==> src/rtl/shift_result_buffer.sv <==
// Result FIFO behind the 4-bit right-shift stage: ready/valid capture, head presentation, zero flag, occupancy.
// Optional push statistics (stat_total, stat_zero) are built when SHIFT_RESULT_STATS_EN is defined.
module shift_result_buffer #(
   parameter int WIDTH = 4,
   parameter int DEPTH = 4,
   parameter int CNT_W = 3
) (
   input  logic             clk,
   input  logic             rst,
   input  logic             clear,
   input  logic [WIDTH-1:0] in_data,
   input  logic             in_valid,
   output logic             in_ready,
   output logic [WIDTH-1:0] out_data,
   output logic             out_valid,
   input  logic             out_ready,
   output logic             out_zero,
   output logic [CNT_W-1:0] count
`ifdef SHIFT_RESULT_STATS_EN
   ,
   output logic [15:0]      stat_total,
   output logic [15:0]      stat_zero
`endif
);

   localparam int PTR_W = $clog2(DEPTH);
   localparam logic [CNT_W-1:0] FULL = CNT_W'(DEPTH);

   logic [WIDTH-1:0] mem [DEPTH];
   logic [PTR_W-1:0] wr_ptr;
   logic [PTR_W-1:0] rd_ptr;
   logic             push;
   logic             pop;

   // Ready and valid come only from the registered count, so a stalled
   // consumer never creates a combinational path back to the shift stage.
   assign in_ready  = (count != FULL);
   assign out_valid = (count != '0);
   assign push      = in_valid && in_ready;
   assign pop       = out_valid && out_ready;

   // Head is forced to zero while empty so reset/clear present a clean 0.
   assign out_data  = out_valid ? mem[rd_ptr] : '0;
   assign out_zero  = out_valid && (out_data == '0);

   always_ff @(posedge clk) begin
      if (rst || clear) begin
         wr_ptr <= '0;
         rd_ptr <= '0;
         count  <= '0;
      end else begin
         if (push) begin
            wr_ptr <= wr_ptr + 1'b1;
         end
         if (pop) begin
            rd_ptr <= rd_ptr + 1'b1;
         end
         if (push && !pop) begin
            count <= count + 1'b1;
         end else if (pop && !push) begin
            count <= count - 1'b1;
         end
      end
   end

   // Storage is not reset; entries become visible only through count.
   always_ff @(posedge clk) begin
      if (!rst && !clear && push) begin
         mem[wr_ptr] <= in_data;
      end
   end

`ifdef SHIFT_RESULT_STATS_EN
   always_ff @(posedge clk) begin
      if (rst || clear) begin
         stat_total <= '0;
         stat_zero  <= '0;
      end else if (push) begin
         if (stat_total != 16'hFFFF) begin
            stat_total <= stat_total + 16'd1;
         end
         if ((in_data == '0) && (stat_zero != 16'hFFFF)) begin
            stat_zero <= stat_zero + 16'd1;
         end
      end
   end
`endif

`ifndef SYNTHESIS
   always_ff @(posedge clk) begin
      if (!rst) begin
         assert (count <= FULL);
      end
   end
`endif

endmodule

==> config.mk <==
export PLATFORM = ihp-sg13g2
export DESIGN_NAME = shift_result_buffer
export DESIGN_NICKNAME = d
export VERILOG_FILES = /design/src/rtl/shift_result_buffer.sv
export SDC_FILE = /design/constraint.sdc
export NUM_CORES = 1
export LEC_CHECK = 0
export BUFFER_PORTS_ARGS = -buffer_cell sg13g2_buf_2
export CAP_MARGIN = 20
export CELL_PAD_IN_SITES_DETAIL_PLACEMENT = 1
export CELL_PAD_IN_SITES_GLOBAL_PLACEMENT = 1
export CORE_UTILIZATION = 45
export CTS_BUF_LIST = sg13g2_buf_8
export CTS_CLUSTER_SIZE = 6
export DETAILED_ROUTE_END_ITERATION = 8
export PLACE_DENSITY = 0.79
export REMOVE_ABC_BUFFERS = 1
export SYNTH_ARGS = -nofsm -noshare
export SYNTH_HDL_FRONTEND = slang
export SYNTH_SLANG_ARGS = --single-unit
==> constraint.sdc <==
create_clock -name clk -period 1.75 [get_ports clk]
set_input_delay 0.4375 -clock clk [delete_from_list [all_inputs] [get_ports clk]]
set_output_delay 0.4375 -clock clk [all_outputs]
set_load 0.03 [all_outputs]
==> ihp-sg13g2_excerpts/config.mk <==
# From ihp-sg13g2/config.mk (excerpt)
# The design's config.mk overrides what is set with ?=.
export DONT_USE_CELLS += \
sg13g2_lgcp_1 \
sg13g2_sighold \
sg13g2_slgcp_1 \
sg13g2_dfrbp_2
export IO_PLACER_V ?= Metal2
export IO_PLACER_H ?= Metal3
export MIN_ROUTING_LAYER    ?= Metal2
export MAX_ROUTING_LAYER    ?= Metal5
==> ihp-sg13g2_excerpts/tech.lef <==
# From ihp-sg13g2/lef/sg13g2_tech.lef (excerpt)
LAYER Metal1
  TYPE ROUTING ;
  DIRECTION HORIZONTAL ;
  PITCH 0.42 ;
  WIDTH 0.16 ;
END Metal1
LAYER Metal2
  TYPE ROUTING ;
  DIRECTION VERTICAL ;
  PITCH 0.48 ;
  WIDTH 0.20 ;
END Metal2
LAYER Metal3
  TYPE ROUTING ;
  DIRECTION HORIZONTAL ;
  PITCH 0.42 ;
  WIDTH 0.20 ;
END Metal3
LAYER Metal4
  TYPE ROUTING ;
  DIRECTION VERTICAL ;
  PITCH 0.48 ;
  WIDTH 0.20 ;
END Metal4
LAYER Metal5
  TYPE ROUTING ;
  DIRECTION HORIZONTAL ;
  PITCH 0.42 ;
  WIDTH 0.20 ;
END Metal5
# From ihp-sg13g2/lef/sg13g2_stdcell.lef (excerpt)
SITE CoreSite
  CLASS CORE ;
  SIZE 0.48 BY 3.78 ;
END CoreSite
==> ihp-sg13g2_excerpts/setRC.tcl <==
# From ihp-sg13g2/setRC.tcl (excerpt)
# Resistance in kohm and capacitance in pF, per um of wire. Final timing uses extracted values instead.
set_layer_rc -layer Metal2 -resistance 2.53519E-03 -capacitance 1.69121E-04
set_layer_rc -layer Metal3 -resistance 1.54329E-03 -capacitance 1.82832E-04
set_layer_rc -layer Metal4 -resistance 6.31424E-04 -capacitance 1.66454E-04
set_layer_rc -layer Metal5 -resistance 6.84051E-04 -capacitance 8.57431E-05
set_wire_rc -signal -resistance 2.07259E-03 -capacitance 1.73072E-04
set_wire_rc -clock -resistance 2.48603E-03 -capacitance 1.44812E-04
==> ihp-sg13g2_excerpts/cells.lib <==
/* An excerpt, not the whole library; the values are those that the flow read. It holds, for a
   selection of cell families, the type with the most instances after synthesis of run 1. It also
   covers part of the worst setup path after synthesis of run 1. Some of that path's arcs have their
   delay table, in full. Where several tables fit an arc's edges, the slowest sets its delay; tables
   that set no delay on this path are left out. Further tables are examples, with their first few
   index points only. Other cells, attributes and tables are omitted. */
/* ihp-sg13g2/lib/sg13g2_stdcell_typ_1p20V_25C.lib */
library (sg13g2_stdcell_typ_1p20V_25C) {
  delay_model : table_lookup;
  capacitive_load_unit (1,pf);
  leakage_power_unit : "1pW";
  time_unit : "1ns";
  voltage_unit : "1V";
  input_threshold_pct_fall : 50;
  input_threshold_pct_rise : 50;
  nom_temperature : 25;
  nom_voltage : 1.2;
  output_threshold_pct_fall : 50;
  output_threshold_pct_rise : 50;
  slew_lower_threshold_pct_fall : 20;
  slew_lower_threshold_pct_rise : 20;
  slew_upper_threshold_pct_fall : 80;
  slew_upper_threshold_pct_rise : 80;
  operating_conditions (sg13g2_stdcell_typ_1p20V_25C) {
    process : 1;
    temperature : 25;
    voltage : 1.2;
  }
  lu_table_template (TIMING_DELAY_7x7ds1) {
    variable_1 : input_net_transition;
    variable_2 : total_output_net_capacitance;
  }
  power_lut_template (passive_POWER_7x1ds1) {
    variable_1 : input_transition_time;
  }
  cell (sg13g2_a21oi_1) {
    area : 9.072;
    cell_leakage_power : 114.477;
    pin (Y) {
      direction : "output";
      function : "!((A1*A2)+B1)";
      max_capacitance : 0.3;
    }
    pin (A1) {
      direction : "input";
      capacitance : 0.00301392;
      rise_capacitance : 0.00298592;
      fall_capacitance : 0.00304192;
    }
    pin (A2) {
      direction : "input";
      capacitance : 0.00304949;
      rise_capacitance : 0.00309582;
      fall_capacitance : 0.00300316;
    }
    pin (B1) {
      direction : "input";
      capacitance : 0.00287829;
      rise_capacitance : 0.0029488;
      fall_capacitance : 0.00280779;
    }
  }
  cell (sg13g2_dfrbpq_1) {
    area : 48.9888;
    cell_leakage_power : 510.516;
    pin (Q) {
      direction : "output";
      function : "IQ";
      max_capacitance : 0.3;
      timing () {
        related_pin : "CLK";
        timing_sense : non_unate;
        timing_type : rising_edge;
        cell_rise (TIMING_DELAY_7x7ds1) {
          index_1 ("0.0186, 0.0966, 0.174, 0.3294, 0.6408, 1.263, 2.5074");
          index_2 ("0.001, 0.0234, 0.039, 0.0648, 0.108, 0.18, 0.3");
          values ( \
            "0.156312, 0.221556, 0.264872, 0.336742, 0.456284, 0.655461, 0.98727", \
            "0.193883, 0.259702, 0.303134, 0.374646, 0.494267, 0.693571, 1.02603", \
            "0.219552, 0.28525, 0.328671, 0.400172, 0.519756, 0.718981, 1.05283", \
            "0.258003, 0.323679, 0.367198, 0.438686, 0.558207, 0.75734, 1.0894", \
            "0.313349, 0.378983, 0.422406, 0.494019, 0.613563, 0.812697, 1.14462", \
            "0.389671, 0.455303, 0.498808, 0.570266, 0.689911, 0.889149, 1.22102", \
            "0.492522, 0.55849, 0.601935, 0.673454, 0.793027, 0.992345, 1.32417" \
          );
        }
      }
    }
    pin (CLK) {
      direction : "input";
      capacitance : 0.00276968;
      rise_capacitance : 0.00296935;
      fall_capacitance : 0.00253673;
      internal_power () {
        rise_power (passive_POWER_7x1ds1) {
          index_1 ("0.0186, 0.0966, 0.174");
          values ( \
            "0.0110468, 0.0106605, 0.0106869" \
          );
        }
      }
    }
    pin (D) {
      direction : "input";
      capacitance : 0.00141962;
      rise_capacitance : 0.00140953;
      fall_capacitance : 0.00142972;
    }
    pin (RESET_B) {
      direction : "input";
      capacitance : 0.00508666;
      rise_capacitance : 0.00509659;
      fall_capacitance : 0.00507838;
    }
    ff (IQ,IQN) {
      clear : "RESET_B'";
      clocked_on : "CLK";
      next_state : "D";
    }
  }
  cell (sg13g2_mux2_1) {
    area : 18.144;
    cell_leakage_power : 246.339;
    pin (X) {
      direction : "output";
      function : "(!S*A0)+(S*A1)";
      max_capacitance : 0.3;
    }
    pin (A0) {
      direction : "input";
      capacitance : 0.00278055;
      rise_capacitance : 0.00282301;
      fall_capacitance : 0.00273808;
    }
    pin (A1) {
      direction : "input";
      capacitance : 0.00288461;
      rise_capacitance : 0.0029269;
      fall_capacitance : 0.00284232;
    }
    pin (S) {
      direction : "input";
      capacitance : 0.00505031;
      rise_capacitance : 0.00509659;
      fall_capacitance : 0.00500403;
    }
  }
  cell (sg13g2_mux4_1) {
    area : 38.1024;
    pin (X) {
      direction : "output";
      function : "(A0*(!S0*!S1))+(A1*(S0*!S1))+(A2*(!S0*S1))+(A3*(S0*S1))";
      max_capacitance : 0.3;
      timing () {
        related_pin : "S0";
        timing_sense : negative_unate;
        timing_type : combinational;
        when : "(A2 * !A3 * S1)";
        cell_fall (TIMING_DELAY_7x7ds1) {
          index_1 ("0.0186, 0.0966, 0.174, 0.3294, 0.6408, 1.263, 2.5074");
          index_2 ("0.001, 0.0234, 0.039, 0.0648, 0.108, 0.18, 0.3");
          values ( \
            "0.194835, 0.275779, 0.316005, 0.376246, 0.473544, 0.633285, 0.898353", \
            "0.234428, 0.315231, 0.355565, 0.416041, 0.513167, 0.672991, 0.938279", \
            "0.259685, 0.3404, 0.380296, 0.440952, 0.538142, 0.697789, 0.963171", \
            "0.296848, 0.377372, 0.417106, 0.477745, 0.574825, 0.734406, 0.999884", \
            "0.352369, 0.433161, 0.472763, 0.533236, 0.630368, 0.789764, 1.05485", \
            "0.432988, 0.514317, 0.554269, 0.61458, 0.711835, 0.871289, 1.13639", \
            "0.545097, 0.628162, 0.66899, 0.729649, 0.827378, 0.987331, 1.25271" \
          );
        }
      }
    }
    pin (A0) {
      direction : "input";
      capacitance : 0.0027824;
      rise_capacitance : 0.00282588;
      fall_capacitance : 0.00273892;
    }
    pin (A1) {
      direction : "input";
      capacitance : 0.00275974;
      rise_capacitance : 0.00280055;
      fall_capacitance : 0.00271894;
    }
    pin (A2) {
      direction : "input";
      capacitance : 0.00278105;
      rise_capacitance : 0.0028228;
      fall_capacitance : 0.0027393;
    }
    pin (A3) {
      direction : "input";
      capacitance : 0.00284281;
      rise_capacitance : 0.00288339;
      fall_capacitance : 0.00280222;
    }
    pin (S0) {
      direction : "input";
      capacitance : 0.00824878;
      rise_capacitance : 0.00983066;
      fall_capacitance : 0.0066669;
    }
    pin (S1) {
      direction : "input";
      capacitance : 0.00501805;
      rise_capacitance : 0.0050733;
      fall_capacitance : 0.0049628;
    }
  }
}
== After elaboration in Yosys (flattened, before gate mapping) ==
Memory sizes are Yosys's and may differ from the RTL's. A register that Yosys moved wholly into a read port is not among the register bits.
Index checks and enable logic that the tools add are counted.
Storage, ports and cells
  register bits: 7
  bits in writable memories: 16
  output and inout bits: 10
  logic and storage cells: 31
  memories kept: 1
Memory list
  mem: depth 4, bits a word 4, rd ports 1, clocked after memory_dff 1, wr ports 1, RTL line 29  | logic [WIDTH-1:0] mem [DEPTH];
Cells by class
  $add $sub $neg: 4
  equality and inequality tests: 1
  muxes and demuxes: 7
  reductions and logical operators: 15
Operators with widths (number)
  $logic_and A1 B1 Y1: 7
  $mux W3: 2
  $add A2 B1 Y2 const B: 2
  $logic_not A1 Y1: 4
  $logic_not A4 Y1: 1
  $mux W2: 2
  $mux W4: 1
  $add A3 B1 Y3 const B: 1
  $ne A3 B3 Y1 const B: 1
  $reduce_bool A3 Y1: 1
  $sub A3 B1 Y3 const B: 1
  $mux W1: 2
  $reduce_bool A2 Y1: 1
  $logic_or A1 B1 Y1: 1

== Longest topological paths before layout ==
Gate-level depths: netlist of run 1.
  word-level depth: 6
  mapped depth: 6

== Worst setup path after synthesis of run 1 ==
Ideal clock, no wire load.
  path type: reg2out
  start: register (tool-made name)
  end: output port out_zero
  arrival time: 0.924 ns
  data required time: 1.312 ns
  slack: 0.388 ns
  stages on the path, launching flop included: 5
  cell sequence: dfrbpq_1 buf_1 mux4_1 nor4_1 and2_1
RTL lines
  to (decl): RTL line 17  | output logic out_zero,

== Cells and area after synthesis of run 1, for the excerpt's cell types ==
Instances and area
  dfrbpq_1: number 25, area of all instances 1224.7 µm²
  mux2_1: number 13, area of all instances 235.9 µm²
  a21oi_1: number 6, area of all instances 54.4 µm²
  mux4_1: number 4, area of all instances 152.4 µm²
  other types (23): number 55, area of all instances 607.8 µm²
  all cells: number 103, area of all instances 2275.3 µm²

== Slew, load and delay along the worst setup path after synthesis of run 1 ==
Ideal clock, no wire load.
Start of the path
  path type: reg2out
  clock arrival at the launching flip-flop: 0.0000 ns
Arcs
  dfrbpq_1: pins CLK -> Q, edge in and out rise -> rise, input slew 0.0000 ns, load 0.0023 pF, cell delay 0.1511 ns, output arrival 0.1511 ns
  buf_1: pins A -> X, edge in and out rise -> rise, input slew 0.0221 ns, load 0.0393 pF, cell delay 0.1613 ns, output arrival 0.3124 ns
  mux4_1: pins S0 -> X, edge in and out rise -> fall, input slew 0.1679 ns, load 0.0055 pF, cell delay 0.2739 ns, output arrival 0.5864 ns
  nor4_1: pins A -> Y, edge in and out fall -> rise, input slew 0.0477 ns, load 0.0026 pF, cell delay 0.1442 ns, output arrival 0.7306 ns
  and2_1: pins B -> X, edge in and out rise -> rise, input slew 0.1091 ns, load 0.0300 pF, cell delay 0.1935 ns, output arrival 0.9241 ns
At the end point
  arrival time: 0.9241 ns
  data required time: 1.3125 ns
  slack: 0.3884 ns

==> metrics, run 1 <==
Post-Route Skew 3.674 ps; P per Cell Area 486.8 nW/um^2; number of global-route vias before repair 976; maximum number of pins on one net before global-route repair 9; CP Launch Type flop; period utilization 87.53%; number of remaining DRC errors 0; synth-to-layout area growth 19.38%; distinct cell type count after synthesis 27; aggregate negative setup slack 0 ps; H-tree levels 2; worst min-delay path endpoint mem[3][0]; Reg clk slew, reported paths 30 ps; final standard cell area without fillers 2716 um^2; register-to-register setup slack 560 ps; HPWL reported at the end of detailed placement 2872 um; routed length on Metal2 2131 um; number of cells produced by synthesis 103; count of hold buffers inserted by post-cts repair 0; n_diodes 0; worst-case reg-to-reg path depth 4; WHS 322.0 ps; worst reg2reg endpoint mem[1][0]; actual transition at the worst max-transition pin 348.1 ps; Hold Startpoint mem[3][0]; first-pass iteration count of the detailed router 4; clock latency at the later pin of the worst-skew pair 140 ps; #FFs+latches synth 25; Crit path arrival time 1090 ps; Final WS setup 218.1 ps; initial antenna violation count 0; max capacitance violation total 0; share of the core filled with cells in the final layout 56.58%; global placer's final weighted congestion 0.4734; Avg Inst Size Synth 22.09 um^2; setup repair after global routing missed its margin false; post-CTS resize count 0; most frequent cells in the layout sg13g2_dfrbpq_1 (25), sg13g2_tiehi (25), sg13g2_buf_2 (18); Worst Path Max Fanout 4; number of max-fanout violations in the final report 0; Final Max Slew Viols 0; Overflow after GRT 0; starting DRC count in detailed routing 42; startpoint of the worst register-to-register path count[2]; total number of tap cells 0; LEAKAGE 128.5 nW; pre-CTS setup slack 370.5 ps; sink count of the clock tree 25; overall track demand over capacity in global routing 5.304%; required arrival time at the worst endpoint 1310 ps; final routed wirelength across all metal layers 3756 um; number of I/O port buffers 18; fraction of final layout cells sized beyond drive strength 1 20.92%; placed insts 145; Fin. Hold Viols 0; Clock Root Buffer sg13g2_buf_8; Die Area 11260 um^2; Crit Path Category reg -> out; Synthesis Warnings 1; shortest period the worst path allows 1532 ps; outcome complete, no violations; summed instance area of the synthesized netlist 2275 um^2; DR vias 833; count of pins on the block boundary 19; Num CTS Buffers 5; placed standard-cell area 2582 um^2; Site Rows 18; total of endpoints with negative setup slack in the final report 0; largest buffer count on any clock path 2; worst hold path class reg -> reg; Rel. slew slack 86.12%; WL Metal4 10 um; Final Net Count 161; Metal3 WL post-DR 1614 um; Max Clock Freq 0.6528 GHz; type of element capturing the critical path output pin; CTS tree done; Final Instance Count excl. Fillers 153; most frequently used flop master after synthesis sg13g2_dfrbpq_1; first-pass GRT wire length 6285 um; remaining number of nets flagged by the antenna check after routing 0; area of the core 4801 um^2; total setup buffers inserted after CTS 0; register area share after synthesis 53.83%; cell count of the worst hold path 1; Max rail drop VDD 3332 uV; Via density 5.444; Routed WL per cell 24.55 um; total power of the final layout 1.322 mW; starting density of the core 47.39%; overall die width 106.1 um; Die Span Y 106.1 um
==> state kept, by name, indices dropped and copies added (netlist names), named ones only <==
name	flops
mem	16
count	3
rd_ptr	2
wr_ptr	2
==> synth_stat cells (3+ instances only) <==
cell type / instances / area (um^2)
sg13g2_mux4_1: 4 / 152.4
sg13g2_mux2_2: 4 / 79.83
sg13g2_mux2_1: 13 / 235.9
sg13g2_o21ai_1: 3 / 27.22
sg13g2_dfrbpq_1: 25 / 1225
sg13g2_nand2b_1: 4 / 36.29
sg13g2_buf_1: 3 / 21.77
sg13g2_and2_1: 6 / 54.43
sg13g2_nand2_1: 3 / 21.77
sg13g2_a21oi_1: 6 / 54.43
sg13g2_nor3_1: 4 / 36.29
sg13g2_or3_2: 3 / 43.55
sg13g2_nor2_1: 6 / 43.55
==> worst max-delay path, cell delays in order (launching register included) <==
cell and delay [ps]:
sg13g2_dfrbpq_1 280, sg13g2_mux4_1 280, sg13g2_nor4_1 160, sg13g2_and2_1 120, sg13g2_buf_2 110
==> cell families after synthesis <==
logic type | after synthesis | share of synthesized area [%]
other | 1 | 0.3190
xor gates and xnor gates | 3 | 1.914
AOI/OAI and AO/OA | 10 | 4.226
buffers and inverters | 7 | 3.509
and+or+nand+nor | 36 | 15.63
muxes | 21 | 20.57
DFF | 25 | 53.83
==> routing by layer <==
layer	up-vias	part of all wire [%]	GRT usage [%]
Metal2	358	57	12.93
Metal4	0	0.27	0
Metal3	7	43	8.770
Metal5	-	0	0
Metal1	468	-	-
==> final cells by class <==
cell class	instances	area, um^2
fill	314	2085
sequential	25	1225
multi-input combinational	70	963.5
timing repair buffer	24	206.8
tie	25	181.4
clock buffer	5	117.9
clock inverter	3	16.33
inverter	1	5.443
==> report_power, final <==
| group | internal (mW) | switching [mW] |
|---|---|---|
| Sequential | 0.838 | 0.0208 |
| Clock | 0.216 | 0.142 |
| Combinational | 0.0607 | 0.0446 |
==> how the worst max path moves through the flow <==
stage | endpoint | slack [ps] | cells past startpoint
final | out_zero | 220 | 4
after global routing | out_zero | 110 | 4
after CTS | out_zero | 210 | 4
after detailed placement | mem[0][3] | 370 | 4
after global placement | out_zero | 390 | 4
after floorplan | out_zero | 440 | 3
(Power assumes the default switching activity.)
==> inputs of run 2 (changes only) <==
--- a/config.mk
+++ b/config.mk
@@ -14,6 +14,7 @@
 export CTS_CLUSTER_SIZE = 6
 export DETAILED_ROUTE_END_ITERATION = 8
 export PLACE_DENSITY = 0.79
+export RECOVER_POWER = 100
 export REMOVE_ABC_BUFFERS = 1
 export SYNTH_ARGS = -nofsm -noshare
 export SYNTH_HDL_FRONTEND = slang
==> run 2 against run 1 <==
Die area did not move. Clock power barely moved. Global-route usage did not move. Cell count did not move. Highest routed layer unchanged. Maximum frequency fell by 2.5%. Clock skew barely moved. Sequential power barely moved. Non-clock buffer count did not move. Worst setup slack got worse by 40 ps.
==> metrics, run 2 (same netlist as run 1, synthesis figures left out) <==
outcome complete, no violations; switching pwr 207.6 uW (about the same); period utilization 89.79% (+2.3 points); Final Instance Count excl. Fillers 153 (unchanged); H-tree levels 2 (unchanged); register name with the most flops mem; Combinational Power Share 7.8% (-0.2 points); setup repair after global routing missed its margin false; DR vias 835 (+0.24%); count of pins on the block boundary 19 (unchanged); Site Rows 18 (unchanged); Num CTS Buffers 5 (unchanged); CP Launch Type flop; number of remaining DRC errors 0 (unchanged); Worst Path Max Fanout 4 (unchanged); total of endpoints with negative setup slack in the final report 0 (unchanged); placed standard-cell area 2582 um^2 (unchanged); proportion of power drawn by the clock network 27.2% (about the same); Die Area 11260 um^2 (unchanged); global placer's final weighted congestion 0.4734 (unchanged); shortest period the worst path allows 1571 ps (+39.51 ps); synth-to-layout area growth 17.86%; overall track demand over capacity in global routing 5.304% (unchanged); Fin. Hold Viols 0 (unchanged); count of hold buffers inserted by post-cts repair 0 (unchanged); n_diodes 0 (unchanged); post-CTS resize count 0 (unchanged); internal power summed over all cells 1.112 mW (-0.18%); Max rail drop VDD 3340 uV (+0.25%); CTS tree done; Crit Path Category reg -> out; largest registers mem: 16 flops, count: 3 flops; number of global-route vias before repair 976 (unchanged); Rel. slew slack 74.94% (-11 points); overall die width 106.1 um (unchanged); maximum number of pins on one net before global-route repair 9 (unchanged); placed insts 145 (unchanged); area of the core 4801 um^2 (unchanged); remaining number of nets flagged by the antenna check after routing 0 (unchanged); clock latency at the later pin of the worst-skew pair 140 ps (about the same); starting DRC count in detailed routing 41 (-2.4%); Final Net Count 161 (unchanged); number of I/O port buffers 18 (unchanged); pre-CTS setup slack 370.5 ps (unchanged); max capacitance violation total 0 (unchanged); required arrival time at the worst endpoint 1310 ps (about the same); type of element capturing the critical path output pin; Clock Root Buffer sg13g2_buf_8; Die Span Y 106.1 um (unchanged); starting density of the core 47.39% (unchanged); total setup buffers inserted after CTS 0 (unchanged); Final WS setup 178.6 ps (-39.51 ps); total number of tap cells 0 (unchanged); first-pass iteration count of the detailed router 4 (unchanged); worst hold path class reg -> reg; first-pass GRT wire length 6285 um (unchanged); Max Clock Freq 0.6364 GHz (-2.5%); flip-flop count of the largest register after layout 16 (unchanged); aggregate negative setup slack 0 ps (unchanged); largest buffer count on any clock path 2 (unchanged); final routed wirelength across all metal layers 3749 um (-0.19%); final standard cell area without fillers 2682 um^2 (-1.3%); sink count of the clock tree 25 (unchanged); most frequent cells in the layout sg13g2_dfrbpq_1 (25), sg13g2_tiehi (25), sg13g2_buf_1 (18); HPWL reported at the end of detailed placement 2872 um (unchanged); number of max-fanout violations in the final report 0 (unchanged); Via density 5.458 (+0.24%); Routed WL per cell 24.50 um (-0.19%); share of total power consumed by net switching 15.73% (+0.017 points); actual transition at the worst max-transition pin 628.5 ps (+280.3 ps); Crit path arrival time 1130 ps (+40 ps); fillcell total 321 (+2.2%); sequential power share 65.0% (about the same); Reg clk slew, reported paths 30 ps (about the same); Overflow after GRT 0 (unchanged); initial antenna violation count 0 (unchanged); Post-Route Skew 3.853 ps (+0.1796 ps); LEAKAGE 129.3 nW (+0.63%); Final Max Slew Viols 0 (unchanged); fraction of final layout cells sized beyond drive strength 1 11.76% (-9.2 points); P per Cell Area 492.3 nW/um^2 (+1.1%)
-- run 2: cell count changes in the layout (fill, tap and decap cells not counted) --
cell | before | now
sg13g2_or3_2 | 3 | 2
sg13g2_nor4_2 | 1 | 0
sg13g2_buf_1 | 6 | 18
sg13g2_or3_1 | 0 | 1
sg13g2_nor4_1 | 1 | 2
sg13g2_buf_2 | 18 | 6
-- run 2: final timing paths --
kind	to	startpoint	cells past startpoint	slack (ps)
worst max register to register	mem[0][1]	count[0]	4	300
worst min register to register	mem[3][0]	mem[3][0]	1	320
worst max-delay path	out_zero	flop	4	180
worst min-delay path	mem[3][0]	mem[3][0]	1	320
-- run 2: through the flow --
stage	power (mW)	utilization [%]	hold slack [ps]
3_5_place_dp	0.9692	53.78	312.0
4_1_cts	1.333	56.58	324.0
3_3_place_gp	0.9652	53.78	313.0
6_report	1.320	55.86	319.4
5_1_grt	1.374	55.86	337.4
2_1_floorplan	0.9344	-	298.6
-- run 2: layer usage --
layer	routed length, um	GRT usage, %	share of wire, %	vias to the layer above
Metal5	0	0	0	-
Metal4	13	0	0.35	0
Metal3	1613	8.770	43	5
Metal2	2122	12.93	57	360
Metal1	-	-	-	470
-- run 2: power groups by stage --
stage | Combinational [mW] | Sequential [mW] | Clock, mW
after floorplan | 0.0772 | 0.857 | 0
after global placement | 0.101 | 0.864 | 0
after detailed placement | 0.103 | 0.866 | 0
after CTS | 0.105 | 0.860 | 0.368
after global routing | 0.115 | 0.863 | 0.396
final | 0.103 | 0.858 | 0.359
-- run 2: critical path: stages (launching register included) --
cell and delay [ps]:
sg13g2_dfrbpq_1 280, sg13g2_mux4_1 290, sg13g2_nor4_1 160, sg13g2_and2_1 110, sg13g2_buf_1 150
-- run 2: area by class of cell --
class | instances | area, um^2 | share of cell area (%)
timing repair buffer | 24 | 185.1 | 6.901
sequential | 25 | 1225 | 45.67
inverter | 1 | 5.443 | 0.2030
tie | 25 | 181.4 | 6.766
clock inverter | 3 | 16.33 | 0.6089
clock buffer | 5 | 117.9 | 4.398
multi-input combinational | 70 | 950.8 | 35.45
==> inputs of run 3 (changes only) <==
--- a/config.mk
+++ b/config.mk
@@ -9,11 +9,11 @@
 export CAP_MARGIN = 20
 export CELL_PAD_IN_SITES_DETAIL_PLACEMENT = 1
 export CELL_PAD_IN_SITES_GLOBAL_PLACEMENT = 1
-export CORE_UTILIZATION = 45
+export CORE_UTILIZATION = 44
 export CTS_BUF_LIST = sg13g2_buf_8
 export CTS_CLUSTER_SIZE = 6
 export DETAILED_ROUTE_END_ITERATION = 8
-export PLACE_DENSITY = 0.79
+export PLACE_DENSITY = 0.81
 export RECOVER_POWER = 100
 export REMOVE_ABC_BUFFERS = 1
 export SYNTH_ARGS = -nofsm -noshare
==> constraint.sdc (replaced) <==
create_clock -name clk -period 1.4 [get_ports clk]
set_input_delay 0.35 -clock clk [delete_from_list [all_inputs] [get_ports clk]]
set_output_delay 0.35 -clock clk [all_outputs]
set_load 0.03 [all_outputs]
==> run 3 against run 2 <==
Critical path depth is the same. Flip-flop and latch count is the same. Final area grew 2.4%. Largest power group unchanged. Highest routed layer unchanged.
==> metrics, run 3 (same netlist as run 1, synthesis figures left out) <==
outcome complete, no violations; n_diodes 0 (unchanged); Final Net Count 163 (+1.2%); area occupied by multi-input gates 974.3 um^2 (+2.5%); register name with the most flops mem; startpoint of the worst register-to-register path count[0]; Max rail drop VDD 4547 uV (+36%); clock latency at the later pin of the worst-skew pair 140 ps (about the same); cell count of the worst hold path 1 (unchanged); largest registers mem: 16 flops, count: 3 flops; number of global-route vias before repair 939 (-3.8%); number of max-fanout violations in the final report 0 (unchanged); required arrival time at the worst endpoint 1050 ps (-260 ps); number of I/O port buffers 18 (unchanged); worst hold path class reg -> reg; placed insts 147 (+1.4%); remaining number of nets flagged by the antenna check after routing 0 (unchanged); count of hold buffers inserted by post-cts repair 0 (unchanged); Site Rows 18 (unchanged); sink count of the clock tree 25 (unchanged); Crit Path Category reg -> out; worst min-delay path endpoint mem[3][3]; register-to-register setup slack 270 ps (-30 ps); type of element capturing the critical path output pin; overall die width 106.9 um (+0.76%); worst stage delay on the critical path 270 ps (-20 ps); total number of tap cells 0 (unchanged); Num CTS Buffers 5 (unchanged); Reg clk slew, reported paths 30 ps (about the same); Max Clock Freq 0.7327 GHz; first-pass GRT wire length 6156 um (-2.1%); shortest period the worst path allows 1365 ps; global placer's final weighted congestion 0.4698 (-0.76%); Routed WL per cell 25.04 um (+2.2%); first-pass iteration count of the detailed router 3 (-1); HPWL reported at the end of detailed placement 3048 um (+6.1%); DR vias 848 (+1.6%); CP Launch Type flop; largest buffer count on any clock path 2 (unchanged); total of endpoints with negative setup slack in the final report 0 (unchanged); Die Span Y 106.9 um (+0.76%); aggregate negative setup slack 0 ps (unchanged); Post-Route Skew 2.238 ps (-1.616 ps); Clock Root Buffer sg13g2_buf_8; H-tree levels 2 (unchanged); overall track demand over capacity in global routing 5.247% (-0.057 points); flip-flop count of the largest register after layout 16 (unchanged); LEAKAGE 131.0 nW (+1.3%); most common cell after layout, fill and taps aside sg13g2_tiehi; initial antenna violation count 0 (unchanged); CTS tree done; Crit path arrival time 1010 ps (-120 ps); crit-path cells mux4_1, nor4_2, and2_1, buf_8; slowest library cell on the worst path sg13g2_mux4_1; number of remaining DRC errors 0 (unchanged); Fin. Hold Viols 0 (unchanged); fraction of final layout cells sized beyond drive strength 1 18.06% (+6.3 points); count of pins on the block boundary 19 (unchanged); Final Max Slew Viols 0 (unchanged); maximum number of pins on one net before global-route repair 9 (unchanged); worst-case reg-to-reg path depth 4 (unchanged); starting DRC count in detailed routing 28 (-32%); fillcell total 315 (-1.9%); worst reg2reg endpoint mem[1][3]; starting density of the core 46.76% (-0.64 points); max capacitance violation total 0 (unchanged); Die Area 11430 um^2 (+1.5%); synth-to-layout area growth 20.73%; Overflow after GRT 0 (unchanged); Rel. slew slack 85.82% (+11 points); Final Instance Count excl. Fillers 155 (+1.3%); most frequent cells in the layout sg13g2_tiehi (25), sg13g2_dfrbpq_1 (24), sg13g2_buf_1 (14); Worst Path Max Fanout 4 (unchanged); area of the core 4866 um^2 (+1.4%); actual transition at the worst max-transition pin 355.5 ps (-272.9 ps); setup repair after global routing missed its margin true; Hold Startpoint mem[3][3]; share of the core filled with cells in the final layout 56.45% (+0.59 points); final routed wirelength across all metal layers 3881 um (+3.5%); FF+latch area 1227 um^2 (+0.15%); period utilization 97.49%; Via density 5.471 (+0.25%); P per Cell Area 601.7 nW/um^2 (+22%)
[run 3: changes by cell type in the layout (fill, tap and decap cells not counted), sizes merged]
cell,change
buf,+2
[run 3: where the power goes]
part	total (mW)	switching, mW	internal [mW]
registers	1.07	0.0259	1.05
clock network	0.442	0.171	0.270
logic	0.138	0.0611	0.0770
total	1.65	0.258	1.39
[run 3: layout make-up]
cell class,instances,area share (%)
Clock buffer,5,4.293
Timing Repair Buffer,26,8.190
Sequential cell,25,44.65
Clock inverter,3,0.5945
Inverter,1,0.1982
Multi-Input combinational cell,70,35.47
Tie cell,25,6.605
[run 3: worst max-delay path by stage]
| stage | startpoint | end | slack, ps | cells after the start |
|---|---|---|---|---|
| CTS | flop | out_zero | 10 | 4 |
| detailed placement | flop | out_zero | 80 | 4 |
| global route | flop | out_zero | -30 | 4 |
| finish | flop | out_zero | 40 | 4 |
| floorplan | count[0] | mem[3][0] | 180 | 4 |
| global placement | flop | out_zero | 110 | 4 |
[run 3: critical path: cells and delay by family (launching register included)]
kind | cells | cell delay (ps)
multiplexers | 1 | 270
AND/OR/NAND/NOR | 2 | 270
flip-flops | 1 | 240
buffers and inverters | 1 | 90
[run 3: layer usage]
layer	share of wire (%)	up-vias	global-route usage [%]	routed length [um]
Metal3	38	5	7.331	1494
Metal4	1.1	0	0.2570	43
Metal5	0	-	0	0
Metal1	-	470	-	-
Metal2	60	373	14.30	2343
[run 3: repair_timing]
item | in CTS | in global routing
pin swaps | 0 | 2
endpoints found under the setup margin | 1 | 1
gates resized for setup | 3 | 1
endpoints found under the hold margin | 0 | 0
setup buffers | 0 | 0
[run 3: per-stage QoR]
step           worst slack (ps)  hold slack (ps)  instance area, um^2  power (mW)
2_1_floorplan             181.4            298.6                 2375       1.168
3_3_place_gp              112.6            311.8                 2596       1.206
3_5_place_dp              83.69            312.1                 2596       1.213
4_1_cts                   12.19            322.6                 2749       1.662
5_1_grt                  -27.34            335.4                 2747       1.709
6_report                  35.11            317.7                 2747       1.653
